Note: the PDK is modified. The flow below ran on ASAP7 with modified .lib files, in which the cells' delays, pin capacitances and power were randomly rescaled. The results are therefore not those of the original ASAP7. The other PDK files (.lef, .gds, wire RC) are unchanged.

<file path="src/rtl/lsu_pkg.sv">
`default_nettype none
// ============================================================================
//  lsu_pkg : shared state type, funct3 codes and fault check for the LSU
//  Revision: 1.0
// ============================================================================
package lsu_pkg;

    typedef enum logic [2:0] {
        IDLE    = 3'd0,
        LOAD    = 3'd1,
        STORE_W = 3'd2,
        RMW_RD  = 3'd3,
        RMW_WR  = 3'd4,
        RESP    = 3'd5
    } state_t;

    localparam logic [2:0] F3_B  = 3'b000;
    localparam logic [2:0] F3_H  = 3'b001;
    localparam logic [2:0] F3_W  = 3'b010;
    localparam logic [2:0] F3_BU = 3'b100;
    localparam logic [2:0] F3_HU = 3'b101;

    typedef struct packed {
        logic misaligned;
        logic out_of_range;
    } fault_t;

    // Illegal funct3 encodings are reported as misaligned.
    function automatic fault_t fault_check(
        input logic        write,
        input logic [2:0]  funct3,
        input logic [31:0] addr,
        input int unsigned mem_words
    );
        fault_t f;
        logic   illegal;
        if (write)
            illegal = !(funct3 inside {F3_B, F3_H, F3_W});
        else
            illegal = !(funct3 inside {F3_B, F3_H, F3_W, F3_BU, F3_HU});
        f.misaligned   = illegal
                       || ((funct3[1:0] == 2'b01) && addr[0])
                       || ((funct3[1:0] == 2'b10) && (addr[1:0] != 2'b00));
        f.out_of_range = ({2'b00, addr[31:2]} >= mem_words);
        return f;
    endfunction

endpackage
`default_nettype wire

</file>
<file path="src/rtl/lsu_lane_align.sv">
`default_nettype none
// ============================================================================
//  lsu_lane_align : load byte/half extract + extend, sub-word store merge
//  Revision: 1.0
// ============================================================================
module lsu_lane_align
    import lsu_pkg::*;
(
    input  logic [1:0]  offset,
    input  logic [2:0]  funct3,
    input  logic [31:0] word,
    input  logic [31:0] data,
    output logic [31:0] load_data,
    output logic [31:0] merge_data
);

    logic [31:0] w_sel;

    assign w_sel = word >> {offset, 3'b000};

    always_comb begin
        load_data = 32'd0;
        case (funct3)
            F3_B:    load_data = {{24{w_sel[7]}}, w_sel[7:0]};
            F3_BU:   load_data = {24'd0, w_sel[7:0]};
            F3_H:    load_data = {{16{w_sel[15]}}, w_sel[15:0]};
            F3_HU:   load_data = {16'd0, w_sel[15:0]};
            F3_W:    load_data = word;
            default: load_data = 32'd0;
        endcase
    end

    // Lanes outside the stored byte/half pass through untouched.
    always_comb begin
        merge_data = word;
        if (funct3 == F3_B)
            merge_data[{offset, 3'b000} +: 8] = data[7:0];
        else if (funct3 == F3_H)
            merge_data[{offset[1], 4'b0000} +: 16] = data[15:0];
    end

endmodule
`default_nettype wire

</file>
<file path="src/rtl/load_store_unit.sv">
`default_nettype none
// ============================================================================
//  load_store_unit : one-at-a-time load/store controller for a word RAM
//  Revision: 1.0
// ============================================================================
module load_store_unit
    import lsu_pkg::*;
#(
    parameter int unsigned MEM_WORDS   = 128,
    parameter int unsigned RESET_STATE = 0
) (
    input  logic        Clk,
    input  logic        Reset,
    input  logic        Req_Valid,
    output logic        Req_Ready,
    input  logic        Req_Write,
    input  logic [2:0]  Req_Funct3,
    input  logic [31:0] Req_Address,
    input  logic [31:0] Req_Write_Data,
    output logic        Resp_Valid,
    input  logic        Resp_Ready,
    output logic [31:0] Resp_Read_Data,
    output logic        Resp_Misaligned,
    output logic        Resp_Out_Of_Range,
    output logic [31:0] Mem_Address,
    output logic [31:0] Mem_Write_Data,
    output logic        Mem_Write_Enable,
    input  logic [31:0] Mem_Read_Data
);

    localparam state_t C_RESET_STATE = state_t'(RESET_STATE[2:0]);

    state_t      r_state, w_next;
    logic        r_write;
    logic [2:0]  r_funct3;
    logic [31:0] r_addr;
    logic [31:0] r_data;
    logic [31:0] r_merge;
    logic [31:0] r_rdata;
    logic        r_mis;
    logic        r_oor;

    fault_t      w_fault;
    logic        w_accept;
    logic [31:0] w_align_word;
    logic [31:0] w_load_data;
    logic [31:0] w_merge_data;

    assign w_fault  = fault_check(Req_Write, Req_Funct3, Req_Address, MEM_WORDS);
    assign w_accept = Req_Valid && (r_state == IDLE);

    // One aligner serves both paths: live RAM data for loads, the captured word for merges.
    assign w_align_word = (r_state == RMW_WR) ? r_merge : Mem_Read_Data;

    lsu_lane_align u_align (
        .offset     (r_addr[1:0]),
        .funct3     (r_funct3),
        .word       (w_align_word),
        .data       (r_data),
        .load_data  (w_load_data),
        .merge_data (w_merge_data)
    );

    always_comb begin
        w_next = r_state;
        case (r_state)
            IDLE: begin
                if (Req_Valid) begin
                    if (w_fault.misaligned || w_fault.out_of_range)
                        w_next = RESP;
                    else if (!Req_Write)
                        w_next = LOAD;
                    else if (Req_Funct3 == F3_W)
                        w_next = STORE_W;
                    else
                        w_next = RMW_RD;
                end
            end
            LOAD:    w_next = RESP;
            STORE_W: w_next = RESP;
            RMW_RD:  w_next = RMW_WR;
            RMW_WR:  w_next = RESP;
            RESP:    if (Resp_Ready) w_next = IDLE;
            default: w_next = IDLE;
        endcase
    end

    always_comb begin
        Req_Ready        = (r_state == IDLE);
        Resp_Valid       = (r_state == RESP);
        Mem_Address      = (r_state != IDLE) ? {r_addr[31:2], 2'b00} : 32'd0;
        Mem_Write_Enable = ((r_state == STORE_W) || (r_state == RMW_WR)) && !Reset;
        Mem_Write_Data   = 32'd0;
        if (r_state == STORE_W)
            Mem_Write_Data = r_data;
        else if (r_state == RMW_WR)
            Mem_Write_Data = w_merge_data;
    end

    assign Resp_Read_Data    = r_rdata;
    assign Resp_Misaligned   = r_mis;
    assign Resp_Out_Of_Range = r_oor;

    always_ff @(posedge Clk) begin
        if (Reset) begin
            r_state  <= C_RESET_STATE;
            r_write  <= 1'b0;
            r_funct3 <= 3'd0;
            r_addr   <= 32'd0;
            r_data   <= 32'd0;
            r_merge  <= 32'd0;
            r_rdata  <= 32'd0;
            r_mis    <= 1'b0;
            r_oor    <= 1'b0;
        end else begin
            r_state <= w_next;
            if (w_accept) begin
                r_write  <= Req_Write;
                r_funct3 <= Req_Funct3;
                r_addr   <= Req_Address;
                r_data   <= Req_Write_Data;
                r_rdata  <= 32'd0;
                r_mis    <= w_fault.misaligned;
                r_oor    <= w_fault.out_of_range;
            end
            if (r_state == LOAD)
                r_rdata <= w_load_data;
            if (r_state == RMW_RD)
                r_merge <= Mem_Read_Data;
        end
    end

endmodule
`default_nettype wire

</file>
<file path="config.mk">
export PLATFORM = asap7
export DESIGN_NAME = load_store_unit
export DESIGN_NICKNAME = d
export VERILOG_FILES = /design/src/rtl/lsu_pkg.sv /design/src/rtl/lsu_lane_align.sv /design/src/rtl/load_store_unit.sv
export SDC_FILE = /design/constraint.sdc
export NUM_CORES = 1
export LEC_CHECK = 0
export BUFFER_PORTS_ARGS = -buffer_cell BUFx4_ASAP7_75t_R
export CAP_MARGIN = 40
export CORE_MARGIN = 2.5
export CORE_UTILIZATION = 40
export CORNER = TC
export DETAILED_ROUTE_END_ITERATION = 16
export PLACE_DENSITY = 0.74
export RECOVER_POWER = 50
export SLEW_MARGIN = 0
export SYNTH_ARGS = -nofsm -noshare
export SYNTH_HDL_FRONTEND = slang
export SYNTH_SLANG_ARGS = --single-unit
export TC_NLDM_LIB_FILES = /design/modified/asap7sc7p5t_AO_RVT_TT_nldm_211120.lib /design/modified/asap7sc7p5t_INVBUF_RVT_TT_nldm_220122.lib /design/modified/asap7sc7p5t_OA_RVT_TT_nldm_211120.lib /design/modified/asap7sc7p5t_SIMPLE_RVT_TT_nldm_211120.lib /design/modified/asap7sc7p5t_SEQ_RVT_TT_nldm_220123.lib
</file>
<file path="constraint.sdc">
# times in ps, capacitances in fF
create_clock -name Clk -period 470 [get_ports Clk]
set_clock_uncertainty 20 [all_clocks]
set_input_delay 0 -clock Clk [delete_from_list [all_inputs] [get_ports Clk]]
set_output_delay 0 -clock Clk [all_outputs]
set_load 1 [all_outputs]
</file>
<file path="asap7_excerpts/config.mk">
# Some lines of asap7/config.mk
# A value set with ?= is a default, which the design's own settings replace.
export DONT_USE_CELLS          = *x1p*_ASAP7* *xp*_ASAP7*
export DONT_USE_CELLS          += SDF* ICG*
export IO_PLACER_H             ?= M4
export IO_PLACER_V             ?= M5
export PLACE_DENSITY ?= 0.60
export MIN_ROUTING_LAYER       ?= M2
export MIN_CLK_ROUTING_LAYER   ?= M4
export MAX_ROUTING_LAYER       ?= M7
</file>
<file path="asap7_excerpts/tech.lef">
# Some lines of asap7/lef/asap7_tech_1x_201209.lef
LAYER M2
  TYPE ROUTING ;
  DIRECTION HORIZONTAL ;
  WIDTH 0.018 ;
  PITCH 0.045 0.036 ;
END M2
LAYER M3
  TYPE ROUTING ;
  DIRECTION VERTICAL ;
  PITCH 0.036 ;
  WIDTH 0.018 ;
END M3
LAYER M4
  TYPE ROUTING ;
  DIRECTION HORIZONTAL ;
  PITCH 0.048 ;
  WIDTH 0.024 ;
END M4
LAYER M5
  TYPE ROUTING ;
  DIRECTION VERTICAL ;
  PITCH 0.048 ;
  WIDTH 0.024 ;
END M5
LAYER M6
  TYPE ROUTING ;
  DIRECTION HORIZONTAL ;
  PITCH 0.064 ;
  WIDTH 0.032 ;
END M6
LAYER M7
  TYPE ROUTING ;
  DIRECTION VERTICAL ;
  PITCH 0.064 ;
  WIDTH 0.032 ;
  TYPE ROUTING ;
  DIRECTION VERTICAL ;
END M7
# Some lines of asap7/lef/asap7sc7p5t_28_R_1x_220121a.lef
SITE asap7sc7p5t
  CLASS CORE ;
  SIZE 0.054 BY 0.270 ;
END asap7sc7p5t
</file>
<file path="asap7_excerpts/setRC.tcl">
# Some lines of asap7/setRC.tcl
# kohm/um and fF/um, for estimates until the routed wires are extracted.
set_layer_rc -layer M2 -resistance 4.62311E-02 -capacitance 1.84542E-01
set_layer_rc -layer M3 -resistance 3.63251E-02 -capacitance 1.53955E-01
set_layer_rc -layer M4 -resistance 2.03083E-02 -capacitance 1.89434E-01
set_layer_rc -layer M5 -resistance 1.93005E-02 -capacitance 1.71593E-01
set_layer_rc -layer M6 -resistance 1.18619E-02 -capacitance 1.76146E-01
set_layer_rc -layer M7 -resistance 1.25311E-02 -capacitance 1.47030E-01
set_wire_rc -signal -resistance 3.23151E-02 -capacitance 1.73323E-01
set_wire_rc -clock -resistance 5.13971E-02 -capacitance 1.44549E-01
</file>
<file path="asap7_excerpts/modified/cells.lib">
/* modified .lib (not the original values) */
/* Excerpt of the modified library that the flow read. Cells: for some kinds of gate, the type with
   the most total area after synthesis (run 1). Some cells of the worst setup path after layout (run
   1) are included. Delay tables are given for some arcs of that path, cut to the rows and columns
   near its slews and loads. Of an arc's conditions, only those that set its delay on the path are
   kept. Further tables are examples, with their first few index points only. All files have the
   units and conditions of the first. Other cells, attributes and tables are omitted. */
/* /design/modified/asap7sc7p5t_AO_RVT_TT_nldm_211120.lib (modified) */
library (asap7sc7p5t_AO_RVT_TT_nldm_211120) {
  delay_model : table_lookup;
  capacitive_load_unit (1,ff);
  leakage_power_unit : "1pW";
  time_unit : "1ps";
  voltage_unit : "1V";
  nom_voltage : 0.7;
  lu_table_template (delay_template_7x7_x1) {
    variable_1 : input_net_transition;
    variable_2 : total_output_net_capacitance;
  }
  cell (AO21x1_ASAP7_75t_R) {
    area : 0.08748;
    leakage_power () {
      value : 44.8932;
    }
    pin (Y) {
      direction : output;
      function : "(A1 * A2) + (B)";
      max_capacitance : 46.08;
      timing () {
        related_pin : "A1";
        timing_sense : positive_unate;
        timing_type : combinational;
        cell_rise (delay_template_7x7_x1) {
          index_1 ("5, 10, 20");
          index_2 ("0.72, 1.44, 2.88");
          values ( \
            "21.877, 26.171, 33.9734", \
            "23.3307, 27.6225, 35.4179", \
            "26.0009, 30.2973, 38.1085" \
          );
        }
      }
    }
    pin (A1) {
      direction : input;
      capacitance : 0.761754;
    }
    pin (A2) {
      direction : input;
      capacitance : 0.780927;
    }
    pin (B) {
      direction : input;
      capacitance : 0.78191;
    }
  }
}
/* /design/modified/asap7sc7p5t_INVBUF_RVT_TT_nldm_220122.lib (modified) */
library (asap7sc7p5t_INVBUF_RVT_TT_nldm_211120) {
  lu_table_template (delay_template_7x7_x1) {
    variable_1 : input_net_transition;
    variable_2 : total_output_net_capacitance;
  }
  cell (BUFx12_ASAP7_75t_R) {
    area : 0.23328;
    pin (Y) {
      direction : output;
      function : "A";
      max_capacitance : 368.64;
      timing () {
        related_pin : "A";
        timing_sense : positive_unate;
        timing_type : combinational;
        cell_fall (delay_template_7x7_x1) {
          index_1 ("20, 40");
          index_2 ("11.52, 23.04");
          values ( \
            "38.3447, 43.7832", \
            "46.961, 52.372" \
          );
        }
      }
    }
    pin (A) {
      direction : input;
      capacitance : 1.42064;
    }
  }
  cell (BUFx2_ASAP7_75t_R) {
    area : 0.0729;
    leakage_power () {
      value : 50.4776;
    }
    pin (Y) {
      direction : output;
      function : "A";
      max_capacitance : 92.16;
    }
    pin (A) {
      direction : input;
      capacitance : 0.630449;
    }
  }
  cell (INVx1_ASAP7_75t_R) {
    area : 0.04374;
    leakage_power () {
      value : 26.6026;
    }
    pin (Y) {
      direction : output;
      function : "!A";
      max_capacitance : 46.08;
      timing () {
        related_pin : "A";
        timing_sense : negative_unate;
        timing_type : combinational;
        cell_fall (delay_template_7x7_x1) {
          index_1 ("20, 40");
          index_2 ("2.88, 5.76, 11.52");
          values ( \
            "13.6173, 20.4958, 34.3353", \
            "18.1916, 25.9363, 39.7047" \
          );
        }
      }
    }
    pin (A) {
      direction : input;
      capacitance : 0.77491;
    }
  }
}
/* /design/modified/asap7sc7p5t_OA_RVT_TT_nldm_211120.lib (modified) */
library (asap7sc7p5t_OA_RVT_TT_nldm_211120) {
  lu_table_template (delay_template_7x7_x1) {
    variable_1 : input_net_transition;
    variable_2 : total_output_net_capacitance;
  }
  power_lut_template (power_template_7x7_x1) {
    variable_1 : input_transition_time;
    variable_2 : total_output_net_capacitance;
  }
  cell (OA211x2_ASAP7_75t_R) {
    area : 0.11664;
    leakage_power () {
      value : 53.8716;
    }
    pin (Y) {
      direction : output;
      function : "(A1 * B * C) + (A2 * B * C)";
      max_capacitance : 92.16;
      internal_power () {
        related_pin : "C";
        when : "(!A1 * A2 * B)";
        rise_power (power_template_7x7_x1) {
          index_1 ("5, 10, 20");
          index_2 ("1.44, 2.88");
          values ( \
            "0.176977, 0.182791", \
            "0.175124, 0.181068", \
            "0.173804, 0.179292" \
          );
        }
      }
    }
    pin (A1) {
      direction : input;
      capacitance : 0.693091;
    }
    pin (A2) {
      direction : input;
      capacitance : 0.734009;
    }
    pin (B) {
      direction : input;
      capacitance : 0.559213;
    }
    pin (C) {
      direction : input;
      capacitance : 0.574325;
    }
  }
  cell (OAI22x1_ASAP7_75t_R) {
    area : 0.1458;
    pin (Y) {
      direction : output;
      function : "(!A1 * !A2) + (!B1 * !B2)";
      max_capacitance : 46.08;
      timing () {
        related_pin : "A2";
        timing_sense : negative_unate;
        timing_type : combinational;
        when : "(!A1 * B1 * !B2)";
        cell_rise (delay_template_7x7_x1) {
          index_1 ("40, 80");
          index_2 ("1.44, 2.88");
          values ( \
            "24.2789, 31.7023", \
            "31.8266, 41.6964" \
          );
        }
      }
    }
    pin (A1) {
      direction : input;
      capacitance : 1.51978;
    }
    pin (A2) {
      direction : input;
      capacitance : 1.71564;
    }
    pin (B1) {
      direction : input;
      capacitance : 1.38982;
    }
    pin (B2) {
      direction : input;
      capacitance : 1.59294;
    }
  }
}
/* /design/modified/asap7sc7p5t_SIMPLE_RVT_TT_nldm_211120.lib (modified) */
library (asap7sc7p5t_SIMPLE_RVT_TT_nldm_211120) {
  lu_table_template (delay_template_7x7_x1) {
    variable_1 : input_net_transition;
    variable_2 : total_output_net_capacitance;
  }
  power_lut_template (power_template_7x7_x1) {
    variable_1 : input_transition_time;
    variable_2 : total_output_net_capacitance;
  }
  cell (AND3x1_ASAP7_75t_R) {
    area : 0.08748;
    leakage_power () {
      value : 48.3648;
    }
    pin (Y) {
      direction : output;
      function : "(A * B * C)";
      max_capacitance : 46.08;
      timing () {
        related_pin : "A";
        timing_sense : positive_unate;
        timing_type : combinational;
        cell_rise (delay_template_7x7_x1) {
          index_1 ("5, 10, 20");
          index_2 ("0.72, 1.44");
          values ( \
            "27.598, 32.3639", \
            "29.2307, 34.0562", \
            "32.842, 37.5287" \
          );
        }
      }
    }
    pin (A) {
      direction : input;
      capacitance : 0.57796;
    }
    pin (B) {
      direction : input;
      capacitance : 0.541955;
    }
    pin (C) {
      direction : input;
      capacitance : 0.541244;
    }
  }
  cell (NAND2x1_ASAP7_75t_R) {
    area : 0.08748;
    leakage_power () {
      value : 41.9683;
    }
    pin (Y) {
      direction : output;
      function : "(!A) + (!B)";
      max_capacitance : 46.08;
      timing () {
        related_pin : "A";
        timing_sense : negative_unate;
        timing_type : combinational;
        cell_rise (delay_template_7x7_x1) {
          index_1 ("5, 10");
          index_2 ("0.72, 1.44, 2.88");
          values ( \
            "8.19791, 10.5396, 15.107", \
            "9.55307, 11.9717, 16.5238" \
          );
        }
      }
      internal_power () {
        related_pin : "B";
        rise_power (power_template_7x7_x1) {
          index_1 ("5, 10, 20");
          index_2 ("0.72, 1.44, 2.88");
          values ( \
            "0.199712, 0.207656, 0.214091", \
            "0.191855, 0.198079, 0.205279", \
            "0.184083, 0.188819, 0.195993" \
          );
        }
      }
    }
    pin (A) {
      direction : input;
      capacitance : 1.12881;
    }
    pin (B) {
      direction : input;
      capacitance : 1.12898;
    }
  }
  cell (NOR2x1_ASAP7_75t_R) {
    area : 0.08748;
    leakage_power () {
      value : 35.287;
    }
    pin (Y) {
      direction : output;
      function : "(!A * !B)";
      max_capacitance : 46.08;
      timing () {
        related_pin : "A";
        timing_sense : negative_unate;
        timing_type : combinational;
        cell_rise (delay_template_7x7_x1) {
          index_1 ("5, 10, 20");
          index_2 ("0.72, 1.44");
          values ( \
            "13.0096, 16.9424", \
            "15.1173, 19.0811", \
            "18.4636, 22.8743" \
          );
        }
      }
    }
    pin (A) {
      direction : input;
      capacitance : 1.39189;
    }
    pin (B) {
      direction : input;
      capacitance : 1.41388;
    }
  }
  cell (OR3x1_ASAP7_75t_R) {
    area : 0.08748;
    leakage_power () {
      value : 41.4903;
    }
    pin (Y) {
      direction : output;
      function : "(A) + (B) + (C)";
      max_capacitance : 46.08;
      timing () {
        related_pin : "C";
        timing_sense : positive_unate;
        timing_type : combinational;
        cell_fall (delay_template_7x7_x1) {
          index_1 ("10, 20, 40, 80");
          index_2 ("2.88, 5.76, 11.52");
          values ( \
            "36.69, 46.4393, 64.6178", \
            "38.6459, 48.4271, 66.6055", \
            "42.222, 51.9756, 70.1916", \
            "47.5818, 57.5049, 75.8233" \
          );
        }
      }
    }
    pin (A) {
      direction : input;
      capacitance : 0.561934;
    }
    pin (B) {
      direction : input;
      capacitance : 0.525409;
    }
    pin (C) {
      direction : input;
      capacitance : 0.525681;
    }
  }
  cell (TIELOx1_ASAP7_75t_R) {
    area : 0.04374;
    leakage_power () {
      value : 1.15891;
    }
    pin (L) {
      direction : output;
      function : "0";
    }
  }
}
/* /design/modified/asap7sc7p5t_SEQ_RVT_TT_nldm_220123.lib (modified) */
library (asap7sc7p5t_SEQ_RVT_TT_nldm_220123) {
  lu_table_template (delay_template_7x7) {
    variable_1 : input_net_transition;
    variable_2 : total_output_net_capacitance;
  }
  power_lut_template (passive_power_template_7x1) {
    variable_1 : input_transition_time;
  }
  cell (DFFHQNx1_ASAP7_75t_R) {
    area : 0.2916;
    leakage_power () {
      value : 94.1922;
    }
    pin (QN) {
      direction : output;
      function : "IQN";
      max_capacitance : 46.08;
    }
    pin (CLK) {
      direction : input;
      capacitance : 0.555441;
      internal_power () {
        when : "(!D * !QN)";
        fall_power (passive_power_template_7x1) {
          index_1 ("5, 10, 20");
          values ( \
            "0.476285, 0.473436, 0.46854" \
          );
        }
      }
    }
    pin (D) {
      direction : input;
      capacitance : 0.653822;
    }
    ff (IQN,IQNN) {
      clocked_on : "CLK";
      next_state : "!D";
    }
  }
  cell (DFFHQNx2_ASAP7_75t_R) {
    area : 0.30618;
    pin (QN) {
      direction : output;
      function : "IQN";
      max_capacitance : 92.16;
      timing () {
        related_pin : "CLK";
        timing_sense : non_unate;
        timing_type : rising_edge;
        cell_rise (delay_template_7x7) {
          index_1 ("20, 40");
          index_2 ("2.88, 5.76");
          values ( \
            "49.8995, 56.7746", \
            "54.0726, 60.9524" \
          );
        }
      }
    }
    pin (CLK) {
      direction : input;
      capacitance : 0.555585;
    }
    pin (D) {
      direction : input;
      capacitance : 0.654064;
    }
    ff (IQN,IQNN) {
      clocked_on : "CLK";
      next_state : "!D";
    }
  }
}
</file>
Results with the modified .lib:
### Yosys cells after proc, flatten, opt, wreduce, memory -nomap -nowiden

Index checks and enable logic that the tools add are counted.

| storage, ports and cells | value |
|---|---|
| memories kept | 0 |
| input bits | 104 |
| bits in read-only memories | 0 |
| latch bits | 0 |
| memory bits (writable) | 0 |
| output and inout bits | 101 |
| logic and storage cells | 72 |
| bits in registers | 136 |

| operators by class | value |
|---|---|
| shift operators | 5 |
| reduce and logical (&&, ||, !) cells | 21 |
| order comparisons | 1 |
| add/subtract/negate cells | 2 |
| equal/unequal tests | 17 |
| div/mod/pow operators | 0 |
| multipliers | 0 |
| mux-type cells | 18 |
| bitwise operators | 0 |

Operator list:

| kind | number |
|---|---|
| $mux W32 | 8 |
| $pmux W32 S5 | 1 |
| $bwmux W32 | 2 |
| $shift A16 B7 Y32 const A | 1 |
| $shift A8 B7 Y32 const A | 1 |
| $shiftx A16 B7 Y32 | 1 |
| $shiftx A8 B7 Y32 | 1 |
| $shr A32 B5 Y16 | 1 |
| $ge A30 B8 Y1 const B | 1 |
| $eq A3 B3 Y1 const B | 6 |
| $neg A5 Y7 | 2 |
| $eq A3 B2 Y1 const B | 4 |
| $pmux W3 S4 | 1 |
| $eq A3 B1 Y1 const B | 3 |
| $logic_not A3 Y1 | 3 |
| $mux W3 | 3 |
| $reduce_bool A3 Y1 | 2 |
| $reduce_bool A5 Y1 | 1 |
| $logic_and A1 B1 Y1 | 4 |
| $logic_or A1 B1 Y1 | 4 |
| $reduce_bool A2 Y1 | 2 |
| $logic_not A1 Y1 | 3 |
| $reduce_or A3 Y1 | 1 |
| $eq A2 B1 Y1 const B | 1 |
| other kinds (6) | 7 |

### Logic depth before layout (Yosys ltp)

Gate-level depths: netlist (run 1).

| depth | value |
|---|---|
| depth after elaboration | 10 |
| mapped depth | 9 |
| gate-level depth less buffers | 6 |

### Cells and area by module

Synthesis (run 1) repeated with hierarchy kept, for this count alone.

| second synthesis, totals | value |
|---|---|
| cell total of the unflattened synthesis | 937 |
| area total of the unflattened synthesis | 116.348 um^2 |

Modules (own cells, without submodules):

| module | cells an instance | area each (um^2) | sequential area each (um^2) | instances |
|---|---|---|---|---|
| load_store_unit | 742 | 96.520 | 39.658 | 1 |
| lsu_lane_align | 195 | 19.829 | 0.000 | 1 |

### Worst setup path after synthesis (run 1)

No wires, ideal clock.

| timing | value |
|---|---|
| path type | register to register |
| start | register r_state[1] |
| end | register r_rdata[28] (netlist: Resp_Read_Data[28]) |
| stages on the path, launching flop included | 9 |
| clock period less this slack | 339.7 ps |
| setup time | 5.4 ps |
| arrival | 314.3 ps |
| path buffers | 2 |
| data required time | 444.6 ps |
| setup slack | 130.3 ps |
| path through | DFFHQNx1 -> BUFx6f -> NAND2x2 -> OR3x2 -> AO33x2 -> OAI21x1 -> OAI21x1 -> BUFx6f -> OA211x2 |

| on the way | value |
|---|---|
| cells in the longest elaborated chain, start to end | 5 |
| elaborated cells on any way between the ends | 9 |
| classes of those cells | 2 x eq/ne; 1 x shift; 3 x mux; 3 x reduce/logical |

Ends and longest elaborated chain:

| what | RTL line | source |
|---|---|---|
| start, declared | load_store_unit.sv:33 | `state_t r_state, w_next;` |
| start signal, assigned | load_store_unit.sv:116 | `r_state <= w_next;` |
| $eq A3 B3 Y1 | load_store_unit.sv:53 | `assign w_align_word = (r_state == RMW_WR) ? r_merge : Mem_Read_Data;` |
| $mux W32 | load_store_unit.sv:53 |  |
| $shr A32 B5 Y16 | lsu_lane_align.sv:19 | `assign w_sel = word >> {offset, 3'b000};` |
| $pmux W32 S5 | lsu_lane_align.sv:23 | `case (funct3)` |
| $mux W32 | load_store_unit.sv:126 | `if (r_state == LOAD)` |
| end signal, assigned | load_store_unit.sv:127 | `r_rdata <= w_load_data;` |
| end, declared | load_store_unit.sv:39 | `logic [31:0] r_rdata;` |

Several ways; a longest one is shown, not always the timed one.
A chain may end at the register's enable or synchronous reset.

### Worst setup path in the final report (run 1)

| timing | value |
|---|---|
| start | register r_state[1] |
| end | output Mem_Write_Data[3] |

| on the way | value |
|---|---|
| cells in the longest elaborated chain, start to end | 7 |
| elaborated cells on any way between the ends | 9 |
| classes of those cells | 2 x eq/ne; 7 x mux |

Ends and longest elaborated chain:

| what | RTL line | source |
|---|---|---|
| $eq A3 B3 Y1 | load_store_unit.sv:53, load_store_unit.sv:96 |  |
| $mux W32 | load_store_unit.sv:53 |  |
| $bwmux W32 | lsu_lane_align.sv:39 | `merge_data[{offset[1], 4'b0000} +: 16] = data[15:0];` |
| $mux W32 | lsu_lane_align.sv:38 | `else if (funct3 == F3_H)` |
| $mux W32 | lsu_lane_align.sv:36 | `if (funct3 == F3_B)` |
| $mux W32 | load_store_unit.sv:96 | `else if (r_state == RMW_WR)` |
| $mux W32 * | load_store_unit.sv:94 | `if (r_state == STORE_W)` |
| end, declared | load_store_unit.sv:26 | `output logic [31:0] Mem_Write_Data,` |

Mark *: on every way between the ends. The rest lies on a longest branch, timed or not.

### The excerpt's cells in the synthesized netlist (run 1)

Cells by type:

| cell | number | total area (um^2) |
|---|---|---|
| DFFHQNx1 | 136 | 39.658 |
| OA211x2 | 124 | 14.463 |
| NAND2x1 | 114 | 9.973 |
| OAI22x1 | 44 | 6.415 |
| AO21x1 | 69 | 6.036 |
| BUFx2 | 61 | 4.447 |
| INVx1 | 71 | 3.106 |
| NOR2x1 | 33 | 2.887 |
| AND3x1 | 23 | 2.012 |
| OR3x1 | 15 | 1.312 |
| TIELOx1 | 1 | 0.044 |
| other types (28) | 202 | 24.436 |
| total | 893 | 114.788 |

### Slew, load and delay along the final worst setup path (run 1)

Loads are pin plus wire capacitance. Wire resistance can move a delay away from a plain table lookup.

| start of the path | value |
|---|---|
| path type | register to output |
| clock arrival at the launching flip-flop | 111.5 ps |

Arc by arc:

| cell | pins | edge in and out | wire delay to the input (ps) | slew at the input (ps) | fanout | load capacitance (fF) | cell delay (ps) | output arrival (ps) |
|---|---|---|---|---|---|---|---|---|
| DFFHQNx2 | CLK -> QN | rise -> rise | 0.0 | 20.8 | 5 | 4.98 | 55.0 | 166.4 |
| INVx1 | A -> Y | rise -> fall | 0.2 | 30.2 | 6 | 4.98 | 21.1 | 187.8 |
| OR3x1 | C -> Y | fall -> fall | 0.4 | 30.0 | 2 | 2.97 | 40.5 | 228.7 |
| BUFx12 | A -> Y | fall -> fall | 0.4 | 27.1 | 14 | 16.81 | 42.6 | 271.6 |
| BUFx16f | A -> Y | fall -> fall | 3.1 | 26.4 | 14 | 23.65 | 36.2 | 310.9 |
| OA21x2 | A2 -> Y | fall -> fall | 1.0 | 24.3 | 8 | 16.99 | 58.7 | 370.6 |
| OAI22x1 | A2 -> Y | fall -> rise | 2.9 | 72.1 | 1 | 1.65 | 31.6 | 405.2 |
| BUFx4 | A -> Y | rise -> rise | 0.4 | 40.2 | 1 | 1.74 | 40.9 | 446.5 |

| at the end point | value |
|---|---|
| arrival | 447.0 ps |
| data required time | 450.0 ps |
| setup slack | 3.0 ps |

Results with the modified .lib:
==> reports/metrics.yaml, run 1 <==
status: "finished, final reports clean"
ios: 205
drtIter0Drc: 367
drc: 0
slowest_delay_ps: 59
clock_sink_count: 136
seqPwrFrac_pct: 30.8
power.share.switching_pct: 41.8
area_growth_pct: 54.0
grt_use_total_pct: 8.94
synth_top_cell_area_share_pct: 34.5
insertion_delay_ps: 113
critical_path_arrival_ps: 447
syn_inst: 893
routed-via-count: 12127
instances_no_fill: 1680
synth_ff_type: "DFFHQNx1"
critPathRequiredTime_ps: 450
hp-start: "Mem_Read_Data[5]"
worst_setup_path_start_kind: "flip-flop"
synth_top_area_cell: "DFFHQNx1"
worstSetupPathType: "reg2out"
final_nets: 1647
ys_types: 39
finalWirelength_mm: 4.28
io_buffers: 202
whs_ps: 1.28
fp.dieArea_um2: 481
cts.htree.levels: 4
initial_core_util_pct: 40.6
routedWlPerCell_um: 2.55
crit_chain: "INVx1, OR3x1, BUFx12, BUFx16f, OA21x2, OAI22x1, BUFx4"
routabilityCongestion: 0.593
m2_length_mm: 1.37
drt_pass1_iterations: 4
ir_drop_uv: 3150
dp.cells: 1150
core_um2: 283
slew-limit-headroom_pct: 12.0
dieHeight_um: 21.9
seq_area_frac_synth_pct: 34.5
ff2ff_setup_slack_ps: 6
grt_max_degree: 101
grt_pass1_wl_mm: 5.43
maxSlewViolCount: 0
m3WireLength_mm: 2.10
yosys_warnings: 1
grt_overflow: 0
yosys-top-cells-area: "DFFHQNx1 (35%), OA211x2 (13%), NAND2x1 (8.7%)"
ys_ff_latch: 136
hold_path_class: "in2reg"
p_leak_nw: 67.8
p_comb_share_pct: 40.3
worstMarginPinSlew_ps: 282
die_w_um: 21.9
grt_pass1_vias: 9578
internal-power_mw: 0.685
synth_common_cells: "DFFHQNx1 (136), OA211x2 (124), NAND2x1 (114)"
clockRootBuffer: "BUFx4"
rr_worst_depth: 6
cts_buffers: 17
crit_fanout: 14
yosysMostFrequentCell: "DFFHQNx1"
cts_tree: "built"
fin_crit_sh_pct: 99.4
placementRows: 62
p_clk_share_pct: 28.9
async_reset_ff_share_pct: 0
timing.rr.end: "Resp_Misaligned"
detail-route-antenna-nets: 0
place_hpwl_mm: 2.70
r2r-start: "r_state[0]"
period_needed_ps: 467
hold_viol_final: 0
p_switching_mw: 0.492
antenna_cells: 0
netlist_area_um2: 115
setup_viol: 0
clkTransAtPathRegs_ps: 22
cts_buffer_depth: 2
whs_path_depth: 6
maxCapViolCount: 0
dr_wl_m4_um: 537
end_kind: "primary output"
min_to: "r_merge[5]"
fmax_ghz: 2.14
avgSynthCellArea_um2: 0.129
drive_gt1_share_pct: 63.2
critPathSlowestCell: "OA21x2"
viasPerCell: 7.22
p_per_area_nw_per_um2: 6660
power by group through the flow:
stage	Sequential [mW]	Combinational, mW	Clock, mW
3_5_place_dp	0.372	0.397	0
6_report	0.362	0.475	0.340
3_3_place_gp	0.372	0.397	0
2_1_floorplan	0.365	0.324	0
4_1_cts	0.361	0.436	0.339
5_1_grt	0.364	0.493	0.350
repair_timing:
item / CTS / global route
setup buffers: 8 / 4
gates cloned: 1 / 1
pin swaps: 7 / 3
endpoints found under the setup margin: 33 / 75
hold endpoints to repair: 136 / 118
gates resized for setup: 18 / 5
hold buffers: 240 / 244
kinds of logic (layout without fill, tap and decap cells):
kind of cell | Yosys count | after routing | synth area share, %
AOI/OAI and AO/OA | 353 | 353 | 36.6
buffers and inverters | 161 | 823 | 9.40
DFF | 136 | 136 | 34.5
other | 1 | 2 | 0.0381
and+or+nand+nor | 242 | 242 | 19.4
state kept, by name, summed over array words and instances, names as in the netlist:
name and flops:
r_merge 32, r_state 3, r_data 32, r_funct3 3, Resp_Misaligned 1, Resp_Out_Of_Range 1
r_addr 32, Resp_Read_Data 32
worst max-delay path by stage:
| stage | startpoint | to | cells past startpoint |
|---|---|---|---|
| 6_report | r_state[1] | Mem_Write_Data[3] | 7 |
| 5_1_grt | r_state[1] | Mem_Write_Data[3] | 7 |
| 4_1_cts | r_state[1] | Mem_Write_Data[15] | 7 |
| 3_5_place_dp | r_state[1] | Mem_Write_Data[15] | 7 |
| 3_3_place_gp | r_state[1] | Mem_Write_Data[15] | 7 |
| 2_1_floorplan | r_state[1] | Resp_Read_Data[28] | 8 |
placed cells by master, fill, tap and decap left out, types with 3 or more instances in the layout:
| master | Yosys | routed |
|---|---|---|
| OR5x1 | 3 | 3 |
| OA211x2 | 124 | 124 |
| BUFx3 | 16 | 19 |
| OR3x1 | 15 | 13 |
| DFFHQNx1 | 136 | 135 |
| BUFx24 | 0 | 4 |
| OR2x2 | 3 | 3 |
| AOI22x1 | 7 | 7 |
| NOR2x1 | 33 | 33 |
| AO32x1 | 11 | 11 |
| AND2x2 | 15 | 16 |
| AO21x1 | 69 | 63 |
| AO31x2 | 4 | 4 |
| BUFx2 | 61 | 488 |
| AND3x1 | 23 | 22 |
| AND4x1 | 11 | 11 |
| OAI22x1 | 44 | 44 |
| BUFx10 | 0 | 17 |
| OAI21x1 | 3 | 3 |
| AOI211x1 | 10 | 10 |
| AND4x2 | 8 | 8 |
| NAND2x2 | 2 | 3 |
| AO21x2 | 0 | 6 |
| INVx2 | 1 | 3 |
| OA22x2 | 17 | 17 |
| AO221x1 | 8 | 8 |
| OA21x2 | 41 | 41 |
| BUFx6f | 9 | 4 |
| BUFx4f | 1 | 4 |
| INVx5 | 0 | 3 |
| NAND2x1 | 114 | 113 |
| OR4x1 | 9 | 9 |
| AOI21x1 | 11 | 11 |
| INVx1 | 71 | 70 |
| OR3x2 | 1 | 3 |
| BUFx4 | 0 | 203 |
final cells by class:
type,count,area (µm²)
inverter,73,3.27
tap,124,3.62
timing repair buffer,718,59.5
sequential,136,39.7
clock inverter,8,0.744
clock buffer,24,5.47
tie,2,0.0875
fill,1253,106
multi-input combinational,595,64.4
routing by layer:
| metal | GRT usage [%] | part of all wire, % |
|---|---|---|
| M7 | 0 | 0.16 |
| M6 | 0 | 0.070 |
| M5 | 3.49 | 6.1 |
| M4 | 4.11 | 13 |
| M3 | 17.2 | 49 |
| M2 | 18.9 | 32 |
metrics by stage:
step	area (µm²)	power [mW]	util [%]	setup WS (ps)	setup TNS [ps]
2_1_floorplan	115	0.689	-	130	0
3_3_place_gp	134	0.769	47.3	61.3	0
3_5_place_dp	134	0.770	47.3	55.2	0
4_1_cts	159	1.14	56.1	1.32	0
5_1_grt	177	1.21	62.5	-3.08	-6.16
6_report	177	1.18	62.5	3.03	0
worst max-delay path, delay by kind of cell, from the launching register on:
kind,cells,cell delay (ps)
flip-flops,1,55
AND/OR/NAND/NOR,1,41
AO/OA/AOI/OAI,2,90
buffers and inverters,4,141
Power figures use the tool's default switching activity.
==> run 2, diff against run 1 <==
Settings changed: RECOVER_POWER 50 to default, SYNTH_HIERARCHICAL from default to 1, SYNTH_MINIMUM_KEEP_SIZE from default to 0.
Results with the modified .lib:
==> run 2 against run 1 <==
Against the previous run: count of clock-buffer cells in the layout is 1 lower; global-route usage is 0.065 points higher; utilization is 0.11 points higher; register-to-register slack worse by 3 ps; die area is 1.0% higher.
==> reports/metrics.yaml, run 2 <==
clockRootBuffer: "BUFx4"
slowest_delay_ps: 56  # -3 ps
worstSetupPathType: "reg2reg"
routed.top_layer: "M5"
antenna_cells: 0  # unchanged
io_buffers: 202  # unchanged
grt_use_total_pct: 9.00  # +0.065 points
worstMarginPinSlew_ps: 194  # -87.7 ps
final_cell_mix: "BUFx2 (470), BUFx4 (202), DFFHQNx1 (136), NAND2x1 (111), OA211x2 (102)"
netlist_area_um2: 116  # +1.4%
drtIter0Drc: 308  # -16%
final_nets: 1695  # +2.9%
worst_setup_path_start_kind: "flip-flop"
yosys_warnings: 33  # +32
fin_crit_sh_pct: 99.4  # about the same
dr_wl_m4_um: 625  # +16%
grt_max_degree: 72  # -29%
routed-via-count: 12168  # +0.34%
setup_ws_ps: 2.99  # -0.0389 ps
critical_path_arrival_ps: 550  # +103 ps
hold_viol_final: 0  # unchanged
initial_core_util_pct: 40.9  # +0.29 points
slew-limit-headroom_pct: 39.4  # +27 points
final_area_um2: 178  # +0.81%
clkTransAtPathRegs_ps: 21  # about the same
crit_family: "compound AO/OA/AOI/OAI gates"
clock_sink_count: 136  # unchanged
final_common_cell: "BUFx2"
grt_pass1_wl_mm: 5.55  # +2.1%
async_reset_ff_share_pct: 0  # unchanged
cts_buffers: 17  # unchanged
hold_path_class: "in2reg"
fp.dieArea_um2: 486  # +1.0%
synth_ff_type: "DFFHQNx1"
critPathSlowestCell: "AO32x1"
placementRows: 62  # unchanged
period_needed_ps: 467  # +0.0389 ps
rsz0062_at_grt: "true"
synth_common_cells: "DFFHQNx1 (136), AO21x1 (117), NAND2x1 (111)"
m2_length_mm: 1.30  # -5.4%
finalWirelength_mm: 4.22  # -1.5%
core_um2: 285  # +0.64%
ys_ff_latch: 136  # unchanged
cts_buffer_depth: 2  # unchanged
crit_fanout: 8  # -6
insertion_delay_ps: 112  # -2 ps
routabilityCongestion: 0.613  # +3.4%
cts_tree: "built"
m3WireLength_mm: 2.05  # -2.6%
yosys-top-cells-area: "DFFHQNx1 (34%), OA211x2 (10%), AO21x1 (8.8%)"
grt_pass1_vias: 10003  # +4.4%
detail-route-antenna-nets: 0  # unchanged
synth_top_cell_area_share_pct: 34.1  # -0.46 points
grt_overflow: 0  # unchanged
place_area_um2: 136  # +1.5%
fmax_ghz: 2.14  # about the same
drive_gt1_share_pct: 58.7  # -4.5 points
dieHeight_um: 22.1  # +0.52%
rr_worst_depth: 12  # +6
crit_chain: "INVx2, OR3x2, BUFx6f, BUFx6f, AO21x2, AO21x1, AO32x1, AOI21x1, BUFx10, AOI21x1, NAND2x1, AOI21x1"
ir_drop_uv: 2810  # -11%
critPathBufInv: 4  # unchanged
status: "finished, final reports clean"
seq_area_frac_synth_pct: 34.1  # -0.46 points
drc: 0  # unchanged
maxSlewViolCount: 0  # unchanged
area_growth_pct: 53.2
crit_cells: 12  # +5
critPathRequiredTime_ps: 553  # +103 ps
cts.htree.levels: 4  # unchanged
yosysMostFrequentCell: "DFFHQNx1"
maxCapViolCount: 0  # unchanged
setup_viol: 0  # unchanged
fillCellCount: 1282  # +2.3%
avgSynthCellArea_um2: 0.124  # -3.4%
p_leak_nw: 68.7  # +1.4%
routedWlPerCell_um: 2.44  # -4.2%
dp_slack_ps: 18.4  # -36.8 ps
syn_inst: 937  # +4.9%
viasPerCell: 7.05  # -2.4%
p_per_area_nw_per_um2: 5710  # -14%
ios: 205  # unchanged
synth_top_area_cell: "DFFHQNx1"
whs_path_depth: 6  # unchanged
die_w_um: 22.1  # +0.52%
cp_common_cell: "AOI21x1"
end_kind: "flip-flop"
place_hpwl_mm: 2.61  # -3.3%
drt_pass1_iterations: 4  # unchanged
ys_types: 30  # -23%
## run 2: changes by cell type in the layout (fill, tap and decap cells not counted), moves of 17 or more
| cell | change |
|---|---|
| OAI22x1 | -44 |
| OA21x2 | -39 |
| NOR2x1 | +29 |
| AOI21x1 | +40 |
| AO22x1 | +59 |
| OA211x2 | -22 |
| OR3x1 | +21 |
| AND3x1 | -17 |
| BUFx2 | -18 |
| AO21x1 | +37 |
| OA22x2 | -17 |
| AND2x2 | +18 |
## run 2: power by group
| group | internal (mW) | leakage [nW] | switching (mW) |
|---|---|---|---|
| Combinational | 0.164 | 53.9 | 0.247 |
| Sequential | 0.319 | 12.4 | 0.0185 |
| Clock | 0.111 | 2.41 | 0.159 |
| Total | 0.593 | 68.7 | 0.424 |
## run 2: per-stage QoR
step / util, % / hold slack (ps) / power, mW / cells / setup TNS [ps]
floorplan: - / 2.27 / 0.608 / 938 / -552
global placement: 47.6 / 32.1 / 0.676 / 1214 / 0
detailed placement: 47.7 / 32.4 / 0.678 / 1215 / 0
finish: 62.6 / 1.89 / 1.02 / 1727 / 0
global route: 62.6 / 0.143 / 1.04 / 1727 / -136
CTS: 56.2 / -82.1 / 0.975 / 1502 / -6.63
## run 2: timing repair
item	4_1_cts	5_1_grt
hold buffers	253	215
pin swaps	4	16
setup buffers	7	11
setup endpoints to repair	32	65
cloned	2	3
gates resized for setup	29	40
endpoints found under the hold margin	136	113
## run 2: cell type report
cell class                 instances  area, µm²  share of cell area (%)
clock buffer                      23       3.98                    2.23
timing repair buffer             722       61.4                    34.5
clock inverter                     8      0.554                   0.311
tie                                2     0.0875                  0.0491
multi-input combinational        630       65.1                    36.5
sequential                       136       39.7                    22.3
inverter                          82       3.78                    2.12
tap                              124       3.62                    2.03
## run 2: layer usage
metal	vias up	GRT usage [%]
M1	4583	-
M2	6381	17.9
M3	1037	17.6
M4	167	5.37
M5	0	3.29
M6	0	0
M7	-	0
## run 2: worst min-delay path: stages
cell and delay [ps]:
BUFx2 16, BUFx2 21, BUFx4 27, BUFx2 20, OA211x2 26, BUFx2 21
## run 2: cell families after synthesis
kind of cell | synth area share, %
AO/OA/AOI/OAI | 34.3
other | 0.0376
AND/OR/NAND/NOR | 20.7
flip-flops | 34.1
buffers and inverters | 10.9
## run 2: worst paths after layout
kind,startpoint,slack [ps],to
worst min register to register,Resp_Read_Data[9],41,Resp_Read_Data[9]
worst max register to register,r_state[0],3,Resp_Read_Data[21]
worst min-delay path,Req_Write_Data[0],2,r_data[0]
worst max-delay path,r_state[0],3,Resp_Read_Data[21]
==> run 3, diff against run 2 <==
Settings changed: CORE_MARGIN 2.5 to 2, PLACE_DENSITY 0.74 to 0.77.
Clock period 470 ps to 410 ps, I/O delays scaled along.
Results with the modified .lib:
==> run 3 against run 2 <==
Against the previous run: the flow now finishes with violations (negative setup slack); clock power rose by 36%; via count rose by 6.6%; worst setup slack lost 75 ps; combinational power is 21% higher.
==> reports/metrics.yaml, run 3 (synthesis gave the netlist of run 2 again) <==
worstSetupPathType: "reg2out"
critPathCapture: "Mem_Write_Data[12]"
clock_sink_count: 136  # unchanged
clkTransAtPathRegs_ps: 24  # +3 ps
routed-via-count: 12967  # +6.6%
m2_length_mm: 1.33  # +2.4%
fmax_ghz: 2.07
placementRows: 62  # unchanged
grt_overflow: 0  # unchanged
maxSlewViolCount: 0  # unchanged
rsz0062_at_grt: "true"
grt_pass1_vias: 10271  # +2.7%
detail-route-antenna-nets: 0  # unchanged
final_nets: 1759  # +3.8%
tns_ps: -3188  # -3188 ps
crit_fanout: 8  # unchanged
die_w_um: 21.1  # -4.5%
setup_viol: 62  # +62
place_hpwl_mm: 2.57  # -1.5%
area_growth_pct: 60.3
io_buffers: 202  # unchanged
rr_worst_depth: 13  # +1
routabilityCongestion: 0.605  # -1.4%
ir_drop_uv: 3670  # +31%
dp_slack_ps: -32.7  # -51.1 ps
timing.rr.end: "Resp_Read_Data[23]"
drtIter0Drc: 378  # +23%
cts.htree.levels: 4  # unchanged
end_kind: "primary output"
fillCellCount: 1114  # -13%
antenna_cells: 0  # unchanged
status: "finished with violations"
critical_path_arrival_ps: 462  # -87 ps
startpoint: "r_state[1]"
clockRootBuffer: "BUFx4"
worst_setup_path_start_kind: "flip-flop"
cts_tree: "built"
critPathRequiredTime_ps: 390  # -163 ps
initial_core_util_pct: 41.0  # +0.13 points
p_per_area_nw_per_um2: 6710  # +18%
final_common_cell: "BUFx2"
whs_path_depth: 6  # unchanged
drive_gt1_share_pct: 60.4  # +1.7 points
ios: 205  # unchanged
setup_ws_ps: -72.3  # -75.3 ps
m3WireLength_mm: 2.28  # +11%
core_um2: 284  # -0.32%
final_cell_mix: "BUFx2 (489), BUFx4 (195), DFFHQNx1 (136), NAND2x1 (111), AO21x1 (107)"
drt_pass1_iterations: 4  # unchanged
r2r-start: "r_state[1]"
hold_path_class: "in2reg"
routedWlPerCell_um: 2.57  # +5.3%
maxCapViolCount: 0  # unchanged
dr_wl_m4_um: 657  # +5.1%
slew-limit-headroom_pct: 46.7  # +7.3 points
insertion_delay_ps: 117  # +6 ps
drc: 0  # unchanged
hold_viol_final: 0  # unchanged
cts_buffers: 17  # unchanged
violations: "negative setup slack"
worstMarginPinSlew_ps: 171  # -23.2 ps
finalWirelength_mm: 4.61  # +9.3%
period_needed_ps: 482
p_leak_nw: 72.6  # +5.7%
grt_pass1_wl_mm: 5.67  # +2.2%
dieHeight_um: 21.1  # -4.5%
grt_use_total_pct: 10.2  # +1.2 points
fp.dieArea_um2: 443  # -8.9%
cts_buffer_depth: 2  # unchanged
ff2ff_setup_slack_ps: -62  # -65 ps
grt_max_degree: 65  # -9.7%
fin_crit_sh_pct: 118
viasPerCell: 7.24  # +2.7%
-- run 3: cell count changes in the layout (fill, tap and decap cells not counted), sizes merged --
cell,previous run,this run
INV,90,89
CKINVDC,0,8
BUF,745,803
-- run 3: stage by stage --
step	instances	hold WS, ps	total power, mW	area (µm²)	utilization [%]
after floorplan	938	2.27	0.697	117	-
after global placement	1231	32.1	0.778	137	48.3
after detailed placement	1233	32.3	0.781	138	48.5
after CTS	1551	-84.6	1.19	167	58.9
after global routing	1792	-1.46	1.28	186	65.7
final	1792	0.498	1.25	186	65.7
-- run 3: report_power, final --
| part | switching (mW) | leakage (nW) | total, mW | internal (mW) |
|---|---|---|---|---|
| combinational | 0.296 | 57.2 | 0.497 | 0.201 |
| clock | 0.240 | 3.00 | 0.368 | 0.128 |
| sequential | 0.0217 | 12.4 | 0.386 | 0.364 |
| total | 0.558 | 72.6 | 1.25 | 0.693 |
-- run 3: how the worst min path moves through the flow --
stage / from / endpoint
after floorplan: Req_Write / r_state[1]
after global placement: Req_Address[2] / r_addr[2]
after detailed placement: Req_Write_Data[28] / r_data[28]
after CTS: Mem_Read_Data[29] / r_merge[29]
after global routing: Mem_Read_Data[27] / r_merge[27]
final: Req_Write_Data[29] / r_data[29]
-- run 3: metal layers --
| metal | track usage (%) | share of wire (%) | vias up |
|---|---|---|---|
| M1 | - | - | 4712 |
| M2 | 20.1 | 29 | 6768 |
| M3 | 21.1 | 49 | 1239 |
| M4 | 5.16 | 14 | 248 |
| M5 | 3.26 | 7.4 | 0 |
| M6 | 0 | 0 | 0 |
| M7 | 0 | 0 | - |
-- run 3: final cells by class --
class	instances	area [µm²]	area share, %
clock buffer	17	3.37	1.81
tap	124	3.62	1.94
inverter	82	3.75	2.01
clock inverter	15	3.27	1.75
multi-input combinational	630	65.3	35.0
sequential	136	39.7	21.3
tie	2	0.0875	0.0469
timing repair buffer	786	67.4	36.2
-- run 3: critical path, stage by stage, from the launching register on --
cell and delay, ps:
DFFHQNx1 45, INVx1 10, OR3x2 45, BUFx3 36
BUFx12f 28, NOR2x1 18, AO21x1 32, BUFx3 31
AO21x1 26, AO22x1 37, BUFx4 35
-- run 3: what timing repair did --
action,CTS,global route
cloned,2,4
hold buffers,260,229
gates resized for setup,57,43
pin swaps,21,10
hold endpoints to repair,136,136
setup buffers,25,8
setup endpoints to repair,66,91
